`src/rtl/branch_resolve_unit.sv`:
```
// rtl/branch_resolve_unit.sv - resolves fetch-time BTB predictions against execute outcomes
// Define BRU_STATS_EN to build the saturating branch/hit/correct counters.
module branch_resolve_unit #(
    parameter int DEPTH          = 4,
    parameter int RECOVER_CYCLES = 1
) (
    input  logic        clk,
    input  logic        reset,
    input  logic        fetch_valid,
    input  logic [31:0] fetch_pc,
    input  logic        fetch_btb_hit,
    input  logic [31:0] fetch_predicted_pc,
    output logic        fetch_ready,
    input  logic        ex_valid,
    input  logic        ex_is_branch,
    input  logic        ex_taken,
    input  logic [31:0] ex_target,
    output logic        branch_taken_execute,
    output logic [31:0] pc_execute,
    output logic [31:0] target_pc_execute,
    output logic        btb_update,
    output logic        btb_invalidate,
    output logic        flush,
    output logic [31:0] redirect_pc,
    output logic        underflow_err,
    output logic [31:0] stat_branches,
    output logic [31:0] stat_hits,
    output logic [31:0] stat_correct
);
    localparam int AW = $clog2(DEPTH);
    localparam logic [AW:0]   L_DEPTH = (AW+1)'(DEPTH);
    localparam logic [AW:0]   L_ONE   = (AW+1)'(1);
    localparam logic [AW-1:0] L_PINC  = AW'(1);

    typedef enum logic {S_RUN, S_RECOVER} state_t;

    state_t        r_state, w_state_next;
    logic [31:0]   r_rcnt, w_rcnt_next;
    logic [31:0]   r_q_pc   [DEPTH];
    logic [31:0]   r_q_pred [DEPTH];
    logic          r_q_hit  [DEPTH];
    logic [AW-1:0] r_wr_ptr, r_rd_ptr;
    logic [AW:0]   r_count;

    logic        r_bu, r_inv, r_flush, r_taken, r_uf;
    logic [31:0] r_pc_ex, r_tgt, r_redir;

    logic        w_ready, w_push, w_pop, w_mispredict;
    logic [31:0] w_head_pc, w_pn, w_an;

    assign w_push       = fetch_valid && w_ready;
    assign w_pop        = ex_valid && (r_count != '0) && (r_state == S_RUN);
    assign w_head_pc    = r_q_pc[r_rd_ptr];
    assign w_pn         = r_q_hit[r_rd_ptr] ? r_q_pred[r_rd_ptr] : w_head_pc + 32'd4;
    assign w_an         = (ex_is_branch && ex_taken) ? ex_target : w_head_pc + 32'd4;
    assign w_mispredict = (w_pn != w_an);

    always_comb begin
        w_state_next = r_state;
        w_rcnt_next  = r_rcnt;
        w_ready      = 1'b0;
        case (r_state)
            S_RUN: begin
                w_ready = (r_count < L_DEPTH);
                if (w_pop && w_mispredict && (RECOVER_CYCLES > 0)) begin
                    w_state_next = S_RECOVER;
                    w_rcnt_next  = 32'(RECOVER_CYCLES);
                end
            end
            S_RECOVER: begin
                w_rcnt_next = r_rcnt - 32'd1;
                if (r_rcnt <= 32'd1) w_state_next = S_RUN;
            end
        endcase
    end

    // Entry storage needs no reset: pointers and count define validity.
    always_ff @(posedge clk) begin
        if (w_push) begin
            r_q_pc[r_wr_ptr]   <= fetch_pc;
            r_q_hit[r_wr_ptr]  <= fetch_btb_hit;
            r_q_pred[r_wr_ptr] <= fetch_predicted_pc;
        end
    end

    always_ff @(posedge clk) begin
        if (reset) begin
            r_state  <= S_RUN;
            r_rcnt   <= '0;
            r_wr_ptr <= '0;
            r_rd_ptr <= '0;
            r_count  <= '0;
            r_bu     <= 1'b0;
            r_inv    <= 1'b0;
            r_flush  <= 1'b0;
            r_taken  <= 1'b0;
            r_uf     <= 1'b0;
            r_pc_ex  <= '0;
            r_tgt    <= '0;
            r_redir  <= '0;
        end else begin
            r_state <= w_state_next;
            r_rcnt  <= w_rcnt_next;
            r_bu    <= 1'b0;
            r_inv   <= 1'b0;
            r_flush <= 1'b0;
            if (w_pop && w_mispredict) begin
                // Everything younger than the mispredicted entry is wrong-path.
                r_wr_ptr <= '0;
                r_rd_ptr <= '0;
                r_count  <= '0;
            end else begin
                if (w_push) r_wr_ptr <= r_wr_ptr + L_PINC;
                if (w_pop)  r_rd_ptr <= r_rd_ptr + L_PINC;
                case ({w_push, w_pop})
                    2'b10:   r_count <= r_count + L_ONE;
                    2'b01:   r_count <= r_count - L_ONE;
                    default: r_count <= r_count;
                endcase
            end
            if (w_pop) begin
                if (ex_is_branch) begin
                    r_bu    <= 1'b1;
                    r_pc_ex <= w_head_pc;
                    r_taken <= ex_taken;
                    r_tgt   <= w_an;
                end else if (r_q_hit[r_rd_ptr]) begin
                    r_inv   <= 1'b1;
                    r_pc_ex <= w_head_pc;
                end
                if (w_mispredict) begin
                    r_flush <= 1'b1;
                    r_redir <= w_an;
                end
            end
            if (ex_valid && (r_count == '0) && (r_state == S_RUN)) r_uf <= 1'b1;
        end
    end

    assign fetch_ready          = w_ready;
    assign btb_update           = r_bu;
    assign btb_invalidate       = r_inv;
    assign flush                = r_flush;
    assign branch_taken_execute = r_taken;
    assign pc_execute           = r_pc_ex;
    assign target_pc_execute    = r_tgt;
    assign redirect_pc          = r_redir;
    assign underflow_err        = r_uf;

`ifdef BRU_STATS_EN
    logic [31:0] r_stat_b, r_stat_h, r_stat_c;

    always_ff @(posedge clk) begin
        if (reset) begin
            r_stat_b <= '0;
            r_stat_h <= '0;
            r_stat_c <= '0;
        end else if (w_pop && ex_is_branch) begin
            if (r_stat_b != 32'hFFFFFFFF) r_stat_b <= r_stat_b + 32'd1;
            if (r_q_hit[r_rd_ptr] && (r_stat_h != 32'hFFFFFFFF)) r_stat_h <= r_stat_h + 32'd1;
            if (r_q_hit[r_rd_ptr] && !w_mispredict && (r_stat_c != 32'hFFFFFFFF))
                r_stat_c <= r_stat_c + 32'd1;
        end
    end

    assign stat_branches = r_stat_b;
    assign stat_hits     = r_stat_h;
    assign stat_correct  = r_stat_c;
`else
    assign stat_branches = '0;
    assign stat_hits     = '0;
    assign stat_correct  = '0;
`endif
endmodule

```
`config.mk`:
```
export PLATFORM = asap7
export DESIGN_NAME = branch_resolve_unit
export DESIGN_NICKNAME = d
export VERILOG_FILES = /design/src/rtl/branch_resolve_unit.sv
export SDC_FILE = /design/constraint.sdc
export NUM_CORES = 1
export LEC_CHECK = 0
export BUFFER_PORTS_ARGS = -buffer_cell BUFx3_ASAP7_75t_R
export CORE_ASPECT_RATIO = 1.2
export CORE_MARGIN = 1.2
export CORE_UTILIZATION = 62
export CORNER = TC
export CTS_CLUSTER_SIZE = 20
export DETAILED_ROUTE_END_ITERATION = 8
export HOLD_SLACK_MARGIN = 6.0
export PLACE_DENSITY = 0.81
export RECOVER_POWER = 25
export SLEW_MARGIN = 5
export SYNTH_ARGS = -nofsm -noshare
export SYNTH_HDL_FRONTEND = slang
export SYNTH_SLANG_ARGS = --single-unit
export TNS_END_PERCENT = 5
```
`constraint.sdc`:
```
# times in ps, capacitances in fF
create_clock -name clk -period 1010 [get_ports clk]
set_clock_uncertainty 5 [all_clocks]
set_input_delay 50.5 -clock clk [delete_from_list [all_inputs] [get_ports clk]]
set_output_delay 50.5 -clock clk [all_outputs]
set_load 3 [all_outputs]
```
==> results of run 1 <==
## cells in the mapped netlist, types with 4 or more instances
master | number | area [um^2]
OR5x1 | 9 | 1.05
OAI22x1 | 4 | 0.583
OA222x2 | 4 | 0.700
NAND2x1 | 157 | 13.7
OR4x1 | 11 | 1.12
XNOR2x2 | 60 | 9.62
OR2x2 | 61 | 5.34
AO22x1 | 5 | 0.656
BUFx6f | 9 | 1.31
AOI22x1 | 6 | 0.875
AOI21x1 | 22 | 2.57
AO221x1 | 6 | 0.875
AND5x1 | 13 | 1.52
OA21x2 | 61 | 6.23
AND3x1 | 97 | 8.49
BUFx2 | 255 | 18.6
XOR2x2 | 18 | 2.89
AO31x2 | 16 | 3.73
INVx1 | 202 | 8.84
AO211x2 | 60 | 14.0
OR3x1 | 30 | 2.62
AO222x2 | 4 | 0.700
AND4x1 | 46 | 4.69
OAI21x1 | 28 | 3.27
BUFx3 | 21 | 1.84
DFFHQNx1 | 403 | 118
AND2x2 | 89 | 7.79
AOI211x1 | 54 | 9.45
AO21x1 | 365 | 31.9
BUFx4f | 4 | 0.467
OA211x2 | 148 | 17.3
NOR2x1 | 288 | 25.2
## report_power, final
group          switching (mW)  leakage [nW]  internal [mW]
logic                   0.843           200          0.928
clock network           0.164          13.7          0.181
registers               0.172          91.2          0.864
total                    1.18           305           1.97
## kinds of logic after synthesis
group                     count (synthesis)
DFF                                     403
and+or+nand+nor                         809
AOI/OAI and AO/OA                       795
xor gates and xnor gates                 81
buffers and inverters                   495
other                                     1
## worst max-delay path: stages, from the launching register on
cell and delay, ps:
DFFHQNx3 112, INVx3 108, AOI211x1 66, OA222x2 68, AND3x1 61, NAND3x1 51, OR4x1 39, AO31x2 33
XNOR2x2 25, AND4x1 31, AND4x1 36, BUFx3 76, AOI21x1 89, OA211x2 58
## per-layer routing
metal	GRT usage	vias up	routed length [um]
M7	0	-	0
M6	0	0	2
M5	0.0374	4	331
M4	0.0274	256	908
M3	0.274	1661	3660
M2	0.318	12800	2740
M1	-	9216	-
## cells in the final DEF, fill, tap and decap left out, drive strengths merged, types with 61 or more instances in the layout
cell,netlist,layout
INV,204,204
AO21,365,365
XNOR2,62,62
DFFHQN,403,403
NAND2,157,157
BUF,291,503
AND3,97,97
NOR2,288,288
AND2,90,90
OA21,61,61
OA211,148,148
TIELO,1,96
OR2,61,61
## stage by stage
stage	hold slack (ps)	instances	util	instance area [um^2]
finish	8.55	3078	0.689	364
global route	6.05	3078	0.689	364
CTS	6.08	3068	0.689	363
detailed placement	53.7	2799	0.640	337
global placement	54.2	2799	0.640	337
floorplan	51.5	2679	-	334
## sequential cells by signal, indices dropped and copies added (netlist names), 2 cells and up, named ones only
signal	cells
r_q_pred	128
r_q_pc	128
target_pc_execute	32
r_wr_ptr	2
redirect_pc	32
r_rcnt	32
r_rd_ptr	2
r_count	3
r_q_hit	4
pc_execute	32
## area by class of cell
type / count / area share
Sequential cell: 403 / 0.323
Tie cell: 96 / 0.0116
Multi-Input combinational cell: 1685 / 0.498
Tap cell: 186 / 0.0149
Inverter: 204 / 0.0247
Clock inverter: 1 / 0.00112
Timing Repair Buffer: 460 / 0.102
Clock buffer: 43 / 0.0248
## timing repair
item / CTS / global route
hold buffers: 225 / 7
setup buffers: 0 / 0
hold endpoints to repair: 282 / 9
## worst max-delay path by stage
stage | to | slack [ps] | startpoint | depth (start not counted)
after floorplan | redirect_pc[21] | 410 | flop | 17
after global placement | redirect_pc[6] | 142 | flop | 13
after detailed placement | redirect_pc[7] | 120 | flop | 13
after CTS | redirect_pc[6] | 109 | flop | 13
after global routing | redirect_pc[6] | 64 | flop | 13
final | redirect_pc[6] | 79 | flop | 13
==> flow_summary.json, run 1 <==
{
  "worst_slew_pin_slew_ps": 542,
  "io_buffers": 204,
  "slew_violations": 217,
  "rsz0062_at_grt": "false",
  "drtAntennaViolNets": 0,
  "maxSlewHeadroom": -0.694,
  "synth_compound_area_frac": 0.288,
  "max_freq_ghz": 1.07,
  "dr.first_iter.drc_count": 721,
  "yosys.area_share.xor_xnor": 0.0395,
  "vias": 23900,
  "synth_seq_cells": 403,
  "synth.yosys.seq_area_share": 0.356,
  "nFillCells": 2679,
  "yosys_warnings": 1,
  "layout_setup_ws_ps": 79.3,
  "synth_comb_area_leader": "compound AO/OA/AOI/OAI gates",
  "cts_buffer_depth": 3,
  "cp.required_ps": 1086,
  "maxCapViolCount": 0,
  "gp_congestion": 0.659,
  "area.growth.synth_to_final_pct": 10.1,
  "power_density_nw_per_um2": 8670,
  "die_y_um": 27.7,
  "vias_per_cell": 7.77,
  "ff2ff_path_depth": 13,
  "period_share": 0.921,
  "dpl.hpwl_um": 5380,
  "ys_types": 50,
  "status": "finished with violations",
  "hp-class": "primary input to flop",
  "drc": 0,
  "grt_pass1_wl_um": 11500,
  "avgSynthCellArea_um2": 0.128,
  "hold_violations": 0,
  "r2r_slack_ps": 79,
  "cts_tree": "done",
  "clockRootBuffer": "BUFx8",
  "rows": 93,
  "synth-async-reset-ratio": 0,
  "syn_inst": 2584,
  "initial_core_util": 0.626,
  "layout.nets": 2977,
  "die_area_um2": 650,
  "min_path_cells": 4,
  "ir_worst_vdd_mv": 4.09,
  "violations": "slew limit",
  "syn_area_um2": 330,
  "grt_pass1_vias": 21500,
  "drt_first_pass_iters": 5,
  "htreeDepth": 1,
  "diodes": 0,
  "cts_resized": 0,
  "grt-ovfl-total": 0,
  "clk_pin_slew_ps": 17,
  "critPathKind": "flop to flop",
  "wirelength_um": 7640,
  "ioPinCount": 301,
  "grt_usage": 0.135,
  "layout_min_cycle_time_ps": 931,
  "total_power_mw": 3.15,
  "clk_latency_ps": 97,
  "min-delay-start": "ex_target[20]",
  "drive_above_1_share": 0.360,
  "wl_per_cell_um": 2.48,
  "crit_path_start_kind": "flop",
  "worstHoldEndpoint": "target_pc_execute[20]",
  "multi_input_area_um2": 181,
  "p_leak_nw": 305,
  "fp.dieW_um": 23.5,
  "crit_fanout": 64,
  "core_um2": 527,
  "end_kind": "flop",
  "setup_viol": 0,
  "grt_max_degree": 115,
  "fin_tns_setup_ps": 0,
  "final-seq-area_um2": 118,
  "rr_endpoint": "redirect_pc[6]",
  "numCtsBuffers": 24,
  "synthAdderAreaFrac": 0,
  "cts_sinks": 403,
  "dp_slack_ps": 120,
  "ys.flop_type": "DFFHQNx1",
  "worst-endpoint-arrival_ps": 1007,
  "yosys.area_share.simple": 0.221
}
Power figures use the tool's default switching activity.
==> inputs of run 2 (changes only) <==
--- a/config.mk
+++ b/config.mk
@@ -8,12 +8,12 @@
 export BUFFER_PORTS_ARGS = -buffer_cell BUFx3_ASAP7_75t_R
 export CORE_ASPECT_RATIO = 1.2
 export CORE_MARGIN = 1.2
-export CORE_UTILIZATION = 62
+export CORE_UTILIZATION = 35
 export CORNER = TC
 export CTS_CLUSTER_SIZE = 20
 export DETAILED_ROUTE_END_ITERATION = 8
 export HOLD_SLACK_MARGIN = 6.0
-export PLACE_DENSITY = 0.81
+export PLACE_DENSITY = 0.5
 export RECOVER_POWER = 25
 export SLEW_MARGIN = 5
 export SYNTH_ARGS = -nofsm -noshare
==> flow_summary.json, run 2 (same netlist as run 1, synthesis figures left out) <==
{
  "crit_fanout": 100,
  "dp_slack_ps": 195,
  "io_buffers": 204,
  "maxSlewHeadroom": -0.0318,
  "drtAntennaViolNets": 0,
  "diodes": 0,
  "setup_viol": 0,
  "initial_core_util": 0.353,
  "fp.dieW_um": 30.4,
  "power_density_nw_per_um2": 8610,
  "maxCapViolCount": 0,
  "p_leak_nw": 308,
  "dr.first_iter.drc_count": 456,
  "numCtsBuffers": 25,
  "hp-class": "primary input to flop",
  "die_y_um": 36.0,
  "fin_tns_setup_ps": 0,
  "cts_setup_buffers": 0,
  "wl_per_cell_um": 2.74,
  "htreeDepth": 1,
  "gp_congestion": 0.591,
  "drive_above_1_share": 0.369,
  "clk_latency_ps": 100,
  "cp.required_ps": 1090,
  "period_share": 0.868,
  "layout.nets": 3022,
  "rows": 124,
  "core_um2": 937,
  "hold_violations": 0,
  "worst-endpoint-arrival_ps": 957,
  "grt-ovfl-total": 0,
  "drt_first_pass_iters": 4,
  "slew_violations": 134,
  "dpl.hpwl_um": 6390,
  "grt_usage": 0.0941,
  "routed-wl-m4_um": 583,
  "area.growth.synth_to_final_pct": 12.1,
  "clk_pin_slew_ps": 16,
  "rsz0062_at_grt": "false",
  "drc": 0,
  "final_cell_mix": "DFFHQNx1 (400), BUFx2 (386), AO21x1 (365)",
  "die_area_um2": 1100,
  "wirelength_um": 8910,
  "worst_slew_pin_slew_ps": 330,
  "mostFrequentLayoutCell": "DFFHQNx1",
  "cts_sinks": 403,
  "critPathKind": "flop to flop",
  "fin_area_um2": 370,
  "status": "finished with violations",
  "layout_setup_ws_ps": 133,
  "end_kind": "flop",
  "final_cell_count_no_fill": 3245,
  "placed_cell_area_um2": 341,
  "dpl.cell_count": 2926,
  "top_regs": "r_q_pc x128, r_q_pred x128",
  "ir_worst_vdd_mv": 2.19,
  "clockRootBuffer": "BUFx8",
  "crit_path_start_kind": "flop",
  "vias": 23800,
  "finish.utilization": 0.395,
  "max_freq_ghz": 1.14,
  "grt_pass1_vias": 21700,
  "dr_wl_m3_um": 4250,
  "layout_min_cycle_time_ps": 877,
  "vias_per_cell": 7.32,
  "cts_tree": "done",
  "ioPinCount": 301,
  "grt_pass1_wl_um": 13000,
  "drt-m2-wl_um": 3760,
  "cts_buffer_depth": 3,
  "violations": "slew limit",
  "grt_max_degree": 121
}
==> run 2: per-layer routing <==
metal / GRT usage / vias to the layer above / share of wire
M5: 0.0223 / 2 / 0.035
M7: 0 / - / 0
M6: 0 / 0 / 0.00034
M3: 0.191 / 1101 / 0.48
M4: 0.0162 / 222 / 0.065
M2: 0.227 / 13100 / 0.42
M1: - / 9303 / -
==> run 2: where the power goes <==
part	total [mW]	switching (mW)	internal (mW)
Sequential	1.02	0.159	0.865
Clock	0.349	0.170	0.179
Combinational	1.82	0.876	0.939
Total	3.19	1.20	1.98
==> run 2: final timing paths <==
| path | startpoint | depth (start not counted) | end | slack [ps] |
|---|---|---|---|---|
| max | flop | 15 | redirect_pc[19] | 133 |
| min | ex_target[5] | 5 | redirect_pc[5] | 11 |
| max reg2reg | flop | 15 | redirect_pc[19] | 133 |
| min reg2reg | redirect_pc[9] | 1 | redirect_pc[9] | 55 |
==> run 2: worst max-delay path, cell delays in order (launching register included) <==
cell and delay (ps):
DFFHQNx3 97, BUFx6f 43, AND2x2 64, AO211x2 35
NAND2x1 89, BUFx3 69, AND2x2 33, AO31x2 25
XOR2x2 27, AO21x1 23, NOR3x1 17, AND4x1 32
AND4x1 38, BUFx3 43, AOI21x1 63, OA211x2 62
==> run 2: what timing repair did <==
| item | CTS | global route |
|---|---|---|
| hold endpoints to repair | 287 | 2 |
| hold buffers | 273 | 1 |
| resized for setup | 0 | 0 |
==> run 2: layout make-up <==
class                   instances  area (um^2)
inverters                     204         9.00
fillers                      4735          566
multi-input cells            1685          181
tie cells                      96         4.20
well taps                     311         9.07
flip-flops and latches        403          118
clock inverters                 4        0.612
repair buffers                504         40.2
clock buffers                  38         8.75
==> run 2: through the flow <==
step	hold slack, ps	power (mW)
after floorplan	51.5	2.56
after global placement	54.5	2.79
after detailed placement	54.5	2.80
after CTS	6.18	3.20
after global routing	6.49	3.30
final	11.4	3.19
